$ cat src/rtl/dsd_ctrl_pkg.sv
// Shared definitions for the debounce/count controller: FSM encoding and counter width.
package dsd_ctrl_pkg;

    typedef enum logic [1:0] {
        S_LOW      = 2'd0,
        S_RISE_CHK = 2'd1,
        S_HIGH     = 2'd2,
        S_FALL_CHK = 2'd3
    } state_e;

    localparam int unsigned CNT_W = 8;

endpackage

$ cat src/rtl/tick_gen.sv
// Sample-tick prescaler: one-cycle tick every DIV cycles, restartable to phase zero.
module tick_gen #(
    parameter int unsigned DIV = 50000
) (
    input  logic clk,
    input  logic rst_n,
    input  logic restart,
    output logic tick
);

    localparam int unsigned W = (DIV > 1) ? $clog2(DIV) : 1;

    logic [W-1:0] r_cnt;

    assign tick = (r_cnt == W'(DIV - 1));

    // Holding restart keeps the prescaler parked at zero.
    always_ff @(posedge clk or negedge rst_n) begin
        if (!rst_n) begin
            r_cnt <= '0;
        end else if (restart || tick) begin
            r_cnt <= '0;
        end else begin
            r_cnt <= r_cnt + 1'b1;
        end
    end

endmodule

$ cat src/rtl/debounce_count_ctrl.sv
// Switch debouncer with a rise-check/fall-check FSM, debounced and raw rising-edge counters.
module debounce_count_ctrl
    import dsd_ctrl_pkg::*;
#(
    parameter int unsigned SAMPLE_DIV = 50000,
    parameter int unsigned STABLE_CNT = 20
) (
    input  logic             CLOCK_50,
    input  logic             rst_n,
    input  logic             sw_in,
    input  logic             clr,
    output logic             sw_db,
    output logic             cnt_en,
    output logic [CNT_W-1:0] cnt,
    output logic [CNT_W-1:0] cnt_raw,
    output logic [1:0]       state
);

    localparam int unsigned STB_W = (STABLE_CNT > 1) ? $clog2(STABLE_CNT) : 1;
    localparam logic [STB_W-1:0] STB_LAST = STB_W'(STABLE_CNT - 1);

    logic             r_sync1;
    logic             r_sw_s;
    logic             r_sw_s_d1;
    state_e           r_state;
    state_e           w_state_d;
    logic [STB_W-1:0] r_stable;
    logic [STB_W-1:0] w_stable_d;
    logic             r_sw_db;
    logic             w_sw_db_d;
    logic             r_cnt_en;
    logic             w_acc_rise;
    logic [CNT_W-1:0] r_cnt;
    logic [CNT_W-1:0] r_cnt_raw;
    logic             w_tick;
    logic             w_restart;
    logic             w_in_chk;
    logic             w_raw_rise;

    always_ff @(posedge CLOCK_50 or negedge rst_n) begin
        if (!rst_n) begin
            r_sync1   <= 1'b0;
            r_sw_s    <= 1'b0;
            r_sw_s_d1 <= 1'b0;
        end else begin
            r_sync1   <= sw_in;
            r_sw_s    <= r_sync1;
            r_sw_s_d1 <= r_sw_s;
        end
    end

    assign w_in_chk = (r_state == S_RISE_CHK) || (r_state == S_FALL_CHK);
    // Prescaler runs only while remaining in a CHK state; any entry re-phases it.
    assign w_restart = !(w_in_chk && (w_state_d == r_state));

    tick_gen #(
        .DIV (SAMPLE_DIV)
    ) u_tick_gen (
        .clk     (CLOCK_50),
        .rst_n   (rst_n),
        .restart (w_restart),
        .tick    (w_tick)
    );

    always_comb begin
        w_state_d  = r_state;
        w_stable_d = r_stable;
        w_sw_db_d  = r_sw_db;
        w_acc_rise = 1'b0;
        case (r_state)
            S_LOW: begin
                if (r_sw_s) w_state_d = S_RISE_CHK;
            end
            S_HIGH: begin
                if (!r_sw_s) w_state_d = S_FALL_CHK;
            end
            S_RISE_CHK: begin
                if (w_tick) begin
                    if (!r_sw_s) begin
                        w_state_d = S_LOW;
                    end else if (r_stable == STB_LAST) begin
                        w_state_d  = S_HIGH;
                        w_sw_db_d  = 1'b1;
                        w_acc_rise = 1'b1;
                    end else begin
                        w_stable_d = r_stable + 1'b1;
                    end
                end
            end
            S_FALL_CHK: begin
                if (w_tick) begin
                    if (r_sw_s) begin
                        w_state_d = S_HIGH;
                    end else if (r_stable == STB_LAST) begin
                        w_state_d = S_LOW;
                        w_sw_db_d = 1'b0;
                    end else begin
                        w_stable_d = r_stable + 1'b1;
                    end
                end
            end
            default: w_state_d = S_LOW;
        endcase
        if (w_state_d != r_state) w_stable_d = '0;
    end

    always_ff @(posedge CLOCK_50 or negedge rst_n) begin
        if (!rst_n) begin
            r_state  <= S_LOW;
            r_stable <= '0;
            r_sw_db  <= 1'b0;
            r_cnt_en <= 1'b0;
        end else begin
            r_state  <= w_state_d;
            r_stable <= w_stable_d;
            r_sw_db  <= w_sw_db_d;
            r_cnt_en <= w_acc_rise;
        end
    end

    assign w_raw_rise = r_sw_s && !r_sw_s_d1;

    // clr wins over a same-cycle increment.
    always_ff @(posedge CLOCK_50 or negedge rst_n) begin
        if (!rst_n) begin
            r_cnt     <= '0;
            r_cnt_raw <= '0;
        end else begin
            if (clr)             r_cnt <= '0;
            else if (w_acc_rise) r_cnt <= r_cnt + 1'b1;
            if (clr)             r_cnt_raw <= '0;
            else if (w_raw_rise) r_cnt_raw <= r_cnt_raw + 1'b1;
        end
    end

    assign sw_db   = r_sw_db;
    assign cnt_en  = r_cnt_en;
    assign cnt     = r_cnt;
    assign cnt_raw = r_cnt_raw;
    assign state   = r_state;

endmodule

$ cat config.mk
export PLATFORM = ihp-sg13g2
export DESIGN_NAME = debounce_count_ctrl
export DESIGN_NICKNAME = d
export VERILOG_FILES = /design/src/rtl/dsd_ctrl_pkg.sv /design/src/rtl/tick_gen.sv /design/src/rtl/debounce_count_ctrl.sv
export SDC_FILE = /design/constraint.sdc
export NUM_CORES = 1
export LEC_CHECK = 0
export ABC_CLOCK_PERIOD_IN_PS = 3460
export BUFFER_PORTS_ARGS = -buffer_cell sg13g2_buf_4
export CORE_MARGIN = 20
export CORE_UTILIZATION = 45
export DETAILED_ROUTE_END_ITERATION = 10
export GPL_TIMING_DRIVEN = 0
export PLACE_DENSITY_LB_ADDON = 0.2
export SLEW_MARGIN = 0
export SYNTH_ARGS = -nofsm -noshare
export SYNTH_HDL_FRONTEND = slang
export SYNTH_SLANG_ARGS = --single-unit
$ cat constraint.sdc
create_clock -name CLOCK_50 -period 3.46 [get_ports CLOCK_50]
set_clock_uncertainty 0.15 [all_clocks]
set_input_delay 0.173 -clock CLOCK_50 [delete_from_list [all_inputs] [get_ports CLOCK_50]]
set_output_delay 0.173 -clock CLOCK_50 [all_outputs]
set_load 0.05 [all_outputs]
==> After elaboration in Yosys (flattened, before gate mapping) <==
Index checks and enable logic that the tools add are counted.
{ "classes": {"bitwise": 0, "add_sub_neg": 4, "n_div": 0, "shift": 0, "order_cmp": 0, "mul": 0, "mux": 32, "eq_ne": 17, "n_reduce_logical": 13} }
{ "op_table": {"columns": ["operator", "n"], "rows": [
  ["2-to-1 mux 8 bit", 4],
  ["2-to-1 mux 5 bit", 6],
  ["adder 16 x 1 -> 16 bit (second input constant)", 1],
  ["adder 8 x 1 -> 8 bit (second input constant)", 2],
  ["== test 16 bit (second input constant)", 1],
  ["2-to-1 mux 16 bit", 1],
  ["2-to-1 mux 2 bit", 8],
  ["2-to-1 mux 1 bit", 10],
  ["case mux 5 bit (2 select lines)", 1],
  ["inequality test 2 x 1 -> 1 bit (second input constant)", 4],
  ["case mux 2 bit (4 select lines)", 1],
  ["AND reduction 7 bit", 1],
  ["inequality test 3 x 1 -> 1 bit (second input constant)", 2],
  ["inequality test 3 x 2 -> 1 bit (second input constant)", 2],
  ["nonzero test 2 bit", 3],
  ["adder 5 x 1 -> 5 bit (second input constant)", 1],
  ["== test 5 bit (second input constant)", 1],
  ["AND reduction 5 bit", 1],
  ["== test 2 bit (second input constant)", 2],
  ["inequality test 2 bit (second input constant)", 2],
  ["nonzero test 3 bit", 1],
  ["== test 2 x 1 -> 1 bit (second input constant)", 1],
  ["== test 2 bit", 1],
  ["logical AND 1 bit", 2],
  ["5 further kinds", 7]
]} }
{ "word_totals": {"romBits": 0, "ramBits": 0, "memories": 0, "reg_bits": 44, "elab_cells": 76, "output_inout_bits": 20, "input_bits": 4, "latch_bits": 0} }

==> Depth between registers and ports, before layout <==
Gate-level depths: netlist of the first run.
{ "logic_depth": {"word_depth": 10, "depth_mapped": 7, "ltp_nobuf": 5} }

==> Modules after synthesis <==
From an unflattened synthesis of the first run, not the netlist that was laid out.
{ "unflattened": {"cells_unflattened": 231, "hier_area_um2": 4024.3} }
{ "modules_own_cells": {"columns": ["mod", "instances", "area_each_um2", "seq_area_each_um2", "cells_each"], "rows": [
  ["debounce_count_ctrl", 1, 2538.3, 1371.7, 148],
  ["tick_gen", 1, 1486.0, 783.8, 83]
]} }

==> Worst setup path after synthesis of the first run <==
Ideal clock, no wire load.
{ "synth_path": {"kind": "register -> register", "start": "reg u_tick_gen.r_cnt[0]", "end": "reg r_cnt[7] (netlist: cnt[7])", "stages_incl_launch_ff": 7, "n_path_buf": 1, "path_slack_ps": 1985, "period_less_slack_ps": 1475, "arrival_time_ps": 1203, "setup_time_ps": 122, "required_time_ps": 3188, "path_cell_list": "dfrbpq_1 -> nand4_1 -> or4_1 -> buf_4 -> or4_1 -> or3_1 -> a21oi_1"} }
{ "synth_between": {"elab_chain_cells": 4} }
{ "synth_lines": {"columns": ["element", "line", "text"], "rows": [
  ["from (decl)", "tick_gen.sv:13", "logic [W-1:0] r_cnt;"],
  ["from (signal assigned)", "tick_gen.sv:24", "r_cnt <= r_cnt + 1'b1;"],
  ["== test 16 bit", "tick_gen.sv:15", "assign tick = (r_cnt == W'(DIV - 1));"],
  ["2-to-1 mux 1 bit", "debounce_count_ctrl.sv:78", "if (w_tick) begin"],
  ["2-to-1 mux 1 bit", "debounce_count_ctrl.sv:70", "case (r_state)"],
  ["nonzero test 2 bit (no line)", null, null],
  ["to (signal assigned)", "debounce_count_ctrl.sv:130", "else if (w_acc_rise) r_cnt <= r_cnt + 1'b1;"],
  ["to (decl)", "debounce_count_ctrl.sv:33", "logic [CNT_W-1:0] r_cnt;"]
]} }
Every way passes these cells.
A chain may end at the register's enable or synchronous reset.

==> Worst setup path in the final report of the first run <==
{ "layout_path": {"start": "reg u_tick_gen.r_cnt[0]", "end": "reg u_tick_gen.r_cnt[13]"} }
{ "layout_between": {"elab_chain_cells": 8, "elab_cells_between_ends": 10, "classes_between": "add/sub: 1; eq/ne: 2; mux: 4; reduce/logical: 3"} }
{ "layout_lines": {"columns": ["element", "line", "text"], "rows": [
  ["== test 16 bit", "tick_gen.sv:15", null],
  ["2-to-1 mux 2 bit (on tied branches)", "debounce_count_ctrl.sv:91, debounce_count_ctrl.sv:78", null],
  ["case mux 2 bit (4 select lines)", "debounce_count_ctrl.sv:70", null],
  ["== test 2 bit", "debounce_count_ctrl.sv:54", "assign w_restart = !(w_in_chk && (w_state_d == r_state));"],
  ["logical AND 1 bit", "debounce_count_ctrl.sv:54", null],
  ["logical NOT 1 bit", "debounce_count_ctrl.sv:54", null],
  ["logical OR 1 bit", "tick_gen.sv:21", "end else if (restart || tick) begin"],
  ["2-to-1 mux 16 bit *", "tick_gen.sv:21", null]
]} }
Every way passes the cells marked *; elsewhere a longest branch is shown, timed or not.

==> run metrics, run 1 <==
run status=completed; number of placement rows=23; total leakage power=0.2434 uW; main flop type after synthesis=sg13g2_dfrbpq_1; Post-Syn Instances=between 200 and 250; data required time of the critical path=around 3.4 ns; layout overhead on the synthesized area=16.00%; starting density of the core=roughly half; Critical Path End Type=register; shortest period the worst path allows=1.986 ns; register bit total from synthesis=44; antenna violations before repair=0; average wire length per cell after detail routing=roughly 22 um; full die area=~0.018 mm^2; sequential element share of the synthesized area=between 50% and 60%; WS Path Type=register to register; overall die width=between 100 and 150 um; weighted congestion at the end of routability-driven global placement=~0.47; post-synthesis cell area=approximately 0.0038 mm^2; Synthesized Nets=220; count of cells resized by post-cts repair=0; top routing layer in use=Metal4; Tcrit/Tclk final=between 50% and 60%; floorplan core area=~0.008 mm^2; setup repair after global routing missed its margin=no; Max clock buf depth=2; via density per instance=between 5 and 6; Metal4 WL=between 40 and 50 um; biggest area consumer among synthesized cells=sg13g2_dfrbpq_1; TritonCTS Buffers=9; clock sink count=44; number of global-route vias before repair=approximately 1.6k; share of layout cells above drive strength 1=14.61%; post-CTS clock slew at the launch and capture registers of the worst setup and hold paths=around 0.040 ns; Pwr Total=1062 uW; maximum net fanout on the critical path=8; detailed placement HPWL=between 4000 and 5000 um; pin count of the biggest net entering global routing=9; final-report setup violation count=0; violation count after the first detailed-routing iteration=86; number of I/O pins=24; leftover overflow at the end of global routing=0; final total negative setup slack=0 ns; drt pass-1 iters=4; CTS tree=built; total routed wirelength=approximately 6000 um; Area contributors post-synth=sg13g2_dfrbpq_1, sg13g2_xnor2_1, sg13g2_nor2_1, sg13g2_xor2_1, sg13g2_nand2_1; height of the die=between 100 and 150 um; Tightest Hold Check Type=register to register; tapcell count=0; antenna diode count=0; Fin. Hold Viols=0; total of max-cap violations=0; share of Yosys cell area claimed by the top area cell type=between 50% and 60%; clock root buffer master=sg13g2_buf_4; syn_area_per_cell=approximately 18 um^2; worst max-slew margin expressed relative to the limit=between 80% and 90%; worst supply voltage drop on vdd=about 0.0034 V; worst reg-to-reg setup slack=1.47 ns; buffers added on ports=23; slew at the pin closest to its max-slew limit=between 0.3 and 0.4 ns; pins over their fanout limit=0; count of unique library cells instantiated by Yosys=25; Total Nets Final=269; detailed-route via count=about 1.5k; Crit path arrival time=a little under 2 ns; Layout Utilization=between 50 and 60%; antenna violation net count after detailed routing=0; aggregate global-route resource usage=under 10%; CTS hold repair buffers=2; number of warnings printed during yosys synthesis=1; startpoint kind of the worst setup timing path=register; timing-limited maximum frequency=503.6 MHz; Remaining DRCs=0; Metal3 Wirelength=around 2700 um; number of buffers inserted by post-CTS setup repair=0; power density cells=between 200 and 250 mW/mm^2; worst-case setup slack after placement=1.497 ns; Metal2 layer wirelength in the final routing=3270 um; Final Worst Setup Slack=1.474 ns; wire length of the first global-routing pass=approximately 9700 um; Worst-Skew Late Latency=0.23 ns; Slew Limit Fails=0; H-tree Lvls=3
[cell type report]
class,instances,area (um^2)
fillers,431,3524
plain buffers,6,68.95
repair buffers,38,460.9
clock buffers,9,130.6
inverters,14,76.20
multi-input cells,152,1533
flip-flops and latches,44,2156
clock inverters,4,21.77
[cell usage after synthesis (3+ instances only)]
library cell / n
sg13g2_dfrbpq_1: 44
sg13g2_buf_4: 3
sg13g2_nand2_1: 19
sg13g2_xor2_1: 13
sg13g2_nor2b_1: 3
sg13g2_nor4_1: 5
sg13g2_o21ai_1: 10
sg13g2_inv_1: 14
sg13g2_or2_1: 4
sg13g2_and2_1: 9
sg13g2_or4_1: 4
sg13g2_nor3_1: 7
sg13g2_nand4_1: 6
sg13g2_a21oi_1: 6
sg13g2_nand3_1: 11
sg13g2_xnor2_1: 16
sg13g2_nor2_1: 30
[worst max-delay path, stage by stage (launching register included)]
cell	delay (ns)
sg13g2_dfrbpq_1	0.23
sg13g2_nand4_1	0.32
sg13g2_or4_1	0.27
sg13g2_buf_4	0.11
sg13g2_o21ai_1	0.12
sg13g2_buf_2	0.11
sg13g2_buf_1	0.17
sg13g2_buf_4	0.15
sg13g2_buf_1	0.16
sg13g2_nor2_1	0.07
[registers in the layout (all words and copies together) (netlist names)]
| name | cells |
|---|---|
| cnt_raw | 8 |
| r_sw_s | 1 |
| cnt_en | 1 |
| r_stable | 5 |
| sw_db | 1 |
| r_sync1 | 1 |
| cnt | 8 |
| state | 2 |
| u_tick_gen.r_cnt | 16 |
| r_sw_s_d1 | 1 |
[logic make-up after synthesis]
| group | Yosys count | share of synthesized area, % |
|---|---|---|
| compound gates | 17 | 4.069 |
| simple gates | 106 | 24.94 |
| flops | 44 | 56.22 |
| xor+xnor | 29 | 10.98 |
| buf+inv | 20 | 3.786 |
[through the flow]
step	instance area (um^2)	std cells	hold WS (ns)
after floorplan	3834	216	0.03358
after global placement	4168	239	0.03550
after detailed placement	4262	252	0.03768
after CTS	4447	267	0.04963
after global routing	4447	267	0.05966
final	4447	267	0.04804
[layout by cell type (no fill, tap or decap), drive strengths merged]
cell type and n:
a21oi 6, a22oi 1, and2 9, and4 1, buf 51, dfrbpq 44
dlygate4sd3 2, inv 18, nand2 19, nand2b 2, nand3 11, nand3b 2
nand4 6, nor2 30, nor2b 3, nor3 7, nor4 7, o21ai 10
or2 4, or3 1, or4 4, xnor2 16, xor2 13
[routing by layer]
metal / up-vias / track usage [%]
Metal3: 12 / 8.133
Metal5: - / 0
Metal4: 0 / 0
Metal2: 656 / 12.70
Metal1: 852 / -
[report_power, final]
group / internal [uW] / switching (uW)
registers: 739 / 29.2
logic: 43.2 / 37.8
clock network: 99.0 / 114
total: 881 / 181
[worst paths after layout]
kind                                   endpoint  cells past startpoint                start
max in group asynchronous            cnt_raw[3]                      4                rst_n
min                                      r_sw_s                      0              r_sync1
min reg2reg                              r_sw_s                      0              r_sync1
min in group asynchronous   u_tick_gen.r_cnt[5]                      2                rst_n
max                        u_tick_gen.r_cnt[13]                      9  u_tick_gen.r_cnt[0]
max reg2reg                u_tick_gen.r_cnt[13]                      9  u_tick_gen.r_cnt[0]
Power figures use the tool's default switching activity.
==> run 2: changes to the inputs <==
--- a/config.mk
+++ b/config.mk
@@ -5,7 +5,8 @@
 export SDC_FILE = /design/constraint.sdc
 export NUM_CORES = 1
 export LEC_CHECK = 0
-export ABC_CLOCK_PERIOD_IN_PS = 3460
+export ABC_AREA = 1
+export ABC_CLOCK_PERIOD_IN_PS = 1800
 export BUFFER_PORTS_ARGS = -buffer_cell sg13g2_buf_4
 export CORE_MARGIN = 20
 export CORE_UTILIZATION = 45
==> constraint.sdc (replaced) <==
create_clock -name CLOCK_50 -period 1.8 [get_ports CLOCK_50]
set_clock_uncertainty 0.15 [all_clocks]
set_input_delay 0.09 -clock CLOCK_50 [delete_from_list [all_inputs] [get_ports CLOCK_50]]
set_output_delay 0.09 -clock CLOCK_50 [all_outputs]
set_load 0.05 [all_outputs]
==> run 2 against run 1 <==
  * Area after synthesis decreased by 3.6%
  * Power grew 90%
  * Sequential share of layout area is 1.6 points higher
  * Critical path type unchanged
==> run metrics, run 2 <==
run status=completed; worst-case hold slack=0.04318 ns; Metal4 WL=28 um; final total negative setup slack=0 ns; CTS tree=built; family with the most delay on the worst path=simple AND/OR/NAND/NOR gates; full die area=between 0.015 and 0.02 mm^2; H-tree Lvls=3; register bit total from synthesis=44; number of cell instances on the worst register-to-register path=9; aggregate global-route resource usage=4.884%; detailed placement HPWL=~4400 um; main flop type after synthesis=sg13g2_dfrbpq_1; number of I/O pins=24; buffers added on ports=23; total leakage power=approximately 0.24 uW; Max clock buf depth=2; Synthesized Nets=241; Fin. Hold Viols=0; floorplan core area=about 0.008 mm^2; number of global-route vias before repair=between 1.5k and 2k; share of Yosys cell area claimed by the top area cell type=about three fifths; pin count of the biggest net entering global routing=9; leftover overflow at the end of global routing=0; drt pass-1 iters=4; post-synthesis cell area=between 0.003 and 0.004 mm^2; via density per instance=5.456; violation count after the first detailed-routing iteration=53; clock sink count=44; weighted congestion at the end of routability-driven global placement=0.4864; max reg flops=16; worst max-slew margin expressed relative to the limit=roughly nine tenths; antenna violation net count after detailed routing=0; share of layout cells above drive strength 1=around 14%; syn_area_per_cell=15.59 um^2; Crit path arrival time=~1.6 ns; count of cells resized by post-cts repair=0; sequential element share of the synthesized area=58.32%; Post-Syn Instances=237; overall die width=between 100 and 150 um; biggest area consumer among synthesized cells=sg13g2_dfrbpq_1; Area contributors post-synth=sg13g2_dfrbpq_1, sg13g2_nor2_1, sg13g2_nor3_1, sg13g2_inv_1, sg13g2_nand2_1; antenna violations before repair=0; starting density of the core=between 40% and 50%; TritonCTS Buffers=9; height of the die=130.6 um; cell seen most often among critical-path stages=sg13g2_nor3_2; timing-limited maximum frequency=~610 MHz; Metal3 Wirelength=2543 um; commonest cells after routing, fill and taps aside=sg13g2_inv_1, sg13g2_nor2_1, sg13g2_dfrbpq_1, sg13g2_buf_4, sg13g2_nor3_1; Tightest Hold Check Type=input port to asynchronous set/reset pin; setup repair after global routing missed its margin=no; Slew Limit Fails=0; maximum net fanout on the critical path=5; final-report setup violation count=0; data required time of the critical path=1.76 ns; shortest period the worst path allows=about 1.6 ns; WS Path Type=register to register; Post-synth top cells=sg13g2_dfrbpq_1, sg13g2_inv_1, sg13g2_nor2_1, sg13g2_nor3_1, sg13g2_nand2_1; Critical-path top delay cell=sg13g2_nand4_1; antenna diode count=0; number of placement rows=23; delay contributed by the slowest stage of the critical path=~0.22 ns; Worst-Skew Late Latency=about 0.22 ns; average wire length per cell after detail routing=between 15 and 20 um; post-CTS clock slew at the launch and capture registers of the worst setup and hold paths=roughly 0.05 ns; chain of cells forming the critical path=nand2_2 > nor3_2 > nand4_1 > nor3_2 > nand3_1 > nor3_2 > nand2_2 > nand2b_2 > nor2b_2; tapcell count=0; detailed-route via count=1566; total routed wirelength=5700 um; Metal2 layer wirelength in the final routing=approximately 3100 um; filler cell count=433; Critical Path Stages=9; count of unique library cells instantiated by Yosys=21; register with the highest flop count=u_tick_gen.r_cnt; pins over their fanout limit=0; WP buf/inv=0; Layout Utilization=54.86%; total of max-cap violations=0; Total Nets Final=about 290; number of warnings printed during yosys synthesis=1; wire length of the first global-routing pass=between 9000 and 10000 um; most frequent standard cell in the layout excluding fill and tap cells=sg13g2_inv_1; worst supply voltage drop on vdd=between 0.003 and 0.004 V; slew at the pin closest to its max-slew limit=between 0.2 and 0.25 ns; Remaining DRCs=0; layout overhead on the synthesized area=16.45%; Tcrit/Tclk final=between 90% and 100%; Critical Path End Type=register; clock root buffer master=sg13g2_buf_4; power density cells=between 400 and 500 mW/mm^2; startpoint kind of the worst setup timing path=register
-- run 2: changes by cell type in the layout (fill, tap and decap cells not counted), sizes merged, moves of 6 or more --
| cell | change |
|---|---|
| nand2 | +6 |
| and2 | -8 |
| nor2 | +14 |
| xor2 | -13 |
| inv | +30 |
| nor3 | +25 |
| xnor2 | -14 |
| nand3 | -8 |
-- run 2: cell type report --
class	count	area [um^2]	share of cell area (%)
Sequential cell	44	2156	50.08
Inverter	44	239.5	5.565
Timing Repair Buffer	37	455.4	10.58
Buffer	2	14.52	0.3373
Multi-Input combinational cell	147	1286	29.89
Clock inverter	4	21.77	0.5059
Clock buffer	9	130.6	3.035
-- run 2: power by group --
group | internal [uW] | switching, uW | total, uW
logic | 64.2 | 88.0 | 152
registers | 1430 | 36.1 | 1460
clock network | 190 | 216 | 407
total | 1680 | 340 | 2020
-- run 2: worst register-to-register path, stage by stage (launching register included) --
cell             delay, ns
sg13g2_dfrbpq_1       0.21
sg13g2_nand2_2        0.07
sg13g2_nor3_2         0.15
sg13g2_nand4_1        0.22
sg13g2_nor3_2         0.16
sg13g2_nand3_1        0.17
sg13g2_nor3_2         0.18
sg13g2_nand2_2        0.09
sg13g2_nand2b_2       0.04
sg13g2_nor2b_2        0.09
-- run 2: what timing repair did --
| item | in CTS | in global routing |
|---|---|---|
| hold buffers | 2 | 0 |
| hold endpoints to repair | 6 | 0 |
| endpoints found under the setup margin | 0 | 1 |
| setup buffers | 0 | 2 |
-- run 2: logic make-up (layout without fill, tap and decap cells) --
family,after synthesis,after routing,share of synthesized area [%]
AO/OA/AOI/OAI,18,18,4.514
buffers and inverters,46,96,6.873
flip-flops,44,44,58.32
XOR/XNOR,2,2,0.7855
AND/OR/NAND/NOR,127,127,29.50
-- run 2: layer usage --
| metal | GRT usage (%) | share of wire (%) | vias to the layer above |
|---|---|---|---|
| Metal1 | - | - | 887 |
| Metal2 | 12.40 | 55 | 675 |
| Metal3 | 7.727 | 45 | 4 |
| Metal4 | 0 | 0.49 | 0 |
| Metal5 | 0 | 0 | - |
-- run 2: metrics by stage --
| step | setup slack, ns | total power, uW | std cells | cell area, um^2 |
|---|---|---|---|---|
| detailed placement | 0.1571 | 1631 | 270 | 4102 |
| finish | 0.1586 | 2021 | 287 | 4304 |
| CTS | 0.1061 | 2042 | 285 | 4287 |
| global placement | 0.1494 | 1619 | 260 | 4030 |
| global route | 0.0009052 | 2108 | 287 | 4304 |
| floorplan | 0.3754 | 1579 | 237 | 3696 |
-- run 2: final timing paths --
check	endpoint	slack, ns	start
min reg2reg	r_sw_s	0.05	r_sync1
max reg2reg	u_tick_gen.r_cnt[15]	0.16	u_tick_gen.r_cnt[0]
max	u_tick_gen.r_cnt[15]	0.16	u_tick_gen.r_cnt[0]
min in group CLOCK_50	r_sw_s	0.05	r_sync1
min	u_tick_gen.r_cnt[6]	0.04	rst_n
max in group asynchronous	cnt[2]	1.15	rst_n
==> run 3: changes to the inputs <==
--- a/config.mk
+++ b/config.mk
@@ -12,7 +12,7 @@
 export CORE_UTILIZATION = 45
 export DETAILED_ROUTE_END_ITERATION = 10
 export GPL_TIMING_DRIVEN = 0
-export PLACE_DENSITY_LB_ADDON = 0.2
+export PLACE_DENSITY = 0.68
 export SLEW_MARGIN = 0
 export SYNTH_ARGS = -nofsm -noshare
 export SYNTH_HDL_FRONTEND = slang
==> run 3 against run 2 <==
  * Sequential cell count did not move
  * Non-clock buffer count rose by 1
  * Register-to-register slack better by 0.02 ns
  * Die area is the same
  * First-iteration DRC count rose by 32%
  * Worst setup slack improved by 0.016 ns
  * Via count increased by 0.89%
  * Clock power is essentially flat
==> run metrics, run 3 (synthesis results as in run 2) <==
run status=completed; shortest period the worst path allows=1.626 ns; total of max-cap violations=0; overall die width=about 130 um; buffers added on ports=23; Critical Path End Type=register; clock sink count=44; H-tree Lvls=3; Final Worst Setup Slack=0.1743 ns; maximum net fanout on the critical path=5; wire length of the first global-routing pass=9381 um; portion of total power attributed to the clock network=roughly 20%; Remaining DRCs=0; height of the die=roughly 130 um; delay contributed by the slowest stage of the critical path=0.21 ns; Metal2 layer wirelength in the final routing=3155 um; worst-case setup slack after placement=around 0.13 ns; final-report setup violation count=0; worst max-slew margin expressed relative to the limit=between 90% and 100%; Metal4 WL=around 170 um; post-CTS clock slew at the launch and capture registers of the worst setup and hold paths=approximately 0.050 ns; number of placement rows=23; Pwr Total=approximately 2000 uW; number of global-route vias before repair=between 1.5k and 2k; via density per instance=5.486; switching power=342.1 uW; starting density of the core=47.11%; register with the highest flop count=u_tick_gen.r_cnt; clock root buffer master=sg13g2_buf_4; antenna violation net count after detailed routing=0; average wire length per cell after detail routing=roughly 20 um; leftover overflow at the end of global routing=0; timing-limited maximum frequency=615.1 MHz; full die area=0.01706 mm^2; power density cells=between 400 and 500 mW/mm^2; Critical-path top delay cell=sg13g2_dfrbpq_1; Slew Limit Fails=0; number of I/O pins=24; part of the total power dissipated in sequential elements=between 70% and 80%; antenna violations before repair=0; tapcell count=0; aggregate global-route resource usage=under 10%; final total negative setup slack=0 ns; slew at the pin closest to its max-slew limit=0.2413 ns; Tcrit/Tclk final=between 90% and 100%; antenna diode count=0; Total Nets Final=290; data required time of the critical path=1.76 ns; Crit path arrival time=roughly 1.6 ns; share of layout cells above drive strength 1=14.93%; cell seen most often among critical-path stages=sg13g2_nor3_2; total routed wirelength=around 5800 um; combinational cell fraction of total power=under 10%; most frequent standard cell in the layout excluding fill and tap cells=sg13g2_inv_1; max reg flops=16; Metal3 Wirelength=about 2500 um; Pint=1682 uW; violation count after the first detailed-routing iteration=70; fraction of power spent switching nets=16.90%; WS Path Type=register to register; floorplan core area=around 0.0078 mm^2; detailed placement HPWL=roughly 4400 um; pin count of the biggest net entering global routing=9; weighted congestion at the end of routability-driven global placement=about 0.50; worst supply voltage drop on vdd=0.003935 V; setup repair after global routing missed its margin=no; total leakage power=about 0.24 uW; pins over their fanout limit=0; CTS tree=built; detailed-route via count=1580; chain of cells forming the critical path=nand2_2 > nor3_2 > nand4_1 > buf_2 > nor3_2 > nand3_1 > nor3_2 > nand2_2 > nand2b_2 > nor2b_2; startpoint kind of the worst setup timing path=register; Tightest Hold Check Type=input port to asynchronous set/reset pin; Worst-Skew Late Latency=about 0.23 ns; TritonCTS Buffers=9; Fin. Hold Viols=0; commonest cells after routing, fill and taps aside=sg13g2_inv_1, sg13g2_nor2_1, sg13g2_dfrbpq_1, sg13g2_buf_4, sg13g2_nor3_1; Max clock buf depth=2; drt pass-1 iters=4; layout overhead on the synthesized area=17.03%
## run 3: changes by cell type in the layout (fill, tap and decap cells not counted), sizes merged
cell,before,now
buf,46,47
## run 3: power by group through the flow
stage / registers, uW / clock network, uW / logic, uW
floorplan: 1470 / 0 / 105
global placement: 1480 / 0 / 142
detailed placement: 1480 / 0 / 154
CTS: 1460 / 421 / 155
global route: 1470 / 454 / 181
finish: 1460 / 408 / 156
## run 3: through the flow
stage	std cells	area [um^2]	hold WS, ns	utilization (%)
detailed placement	270	4102	0.03246	52.29
global placement	260	4030	0.03236	51.36
finish	288	4326	0.03772	55.13
CTS	285	4287	0.02847	54.65
global route	288	4326	0.01906	55.13
floorplan	237	3696	-0.02777	-
## run 3: worst paths after layout
kind,startpoint,end,slack (ns),cells after the start
max,u_tick_gen.r_cnt[0],u_tick_gen.r_cnt[15],0.17,10
min,rst_n,u_tick_gen.r_cnt[6],0.04,2
max reg2reg,u_tick_gen.r_cnt[0],u_tick_gen.r_cnt[15],0.17,10
min reg2reg,r_sync1,r_sw_s,0.05,0
max in group asynchronous,rst_n,u_tick_gen.r_cnt[1],1.13,3
min in group CLOCK_50,r_sync1,r_sw_s,0.05,0
## run 3: layout make-up
cell class,count,area (um^2)
buffer,2,14.52
clock buffer,9,130.6
clock inverter,4,21.77
fill,443,3520
inverter,44,239.5
multi-input combinational,147,1301
sequential,44,2156
timing repair buffer,38,462.7
## run 3: per-layer routing
layer	GRT usage [%]	part of all wire, %
Metal2	12.43	55
Metal3	7.952	42
Metal4	0	2.9
Metal5	0	0
## run 3: critical path: cells and delay by family, from the launching register on
family | cells | cell delay, ns
buf+inv | 1 | 0.11
flops | 1 | 0.21
simple gates | 9 | 1.05
## run 3: what timing repair did
item	4_1_cts	5_1_grt
resized for setup	0	2
hold buffers	2	0
endpoints found under the hold margin	7	0
setup buffers	0	3
endpoints found under the setup margin	0	4
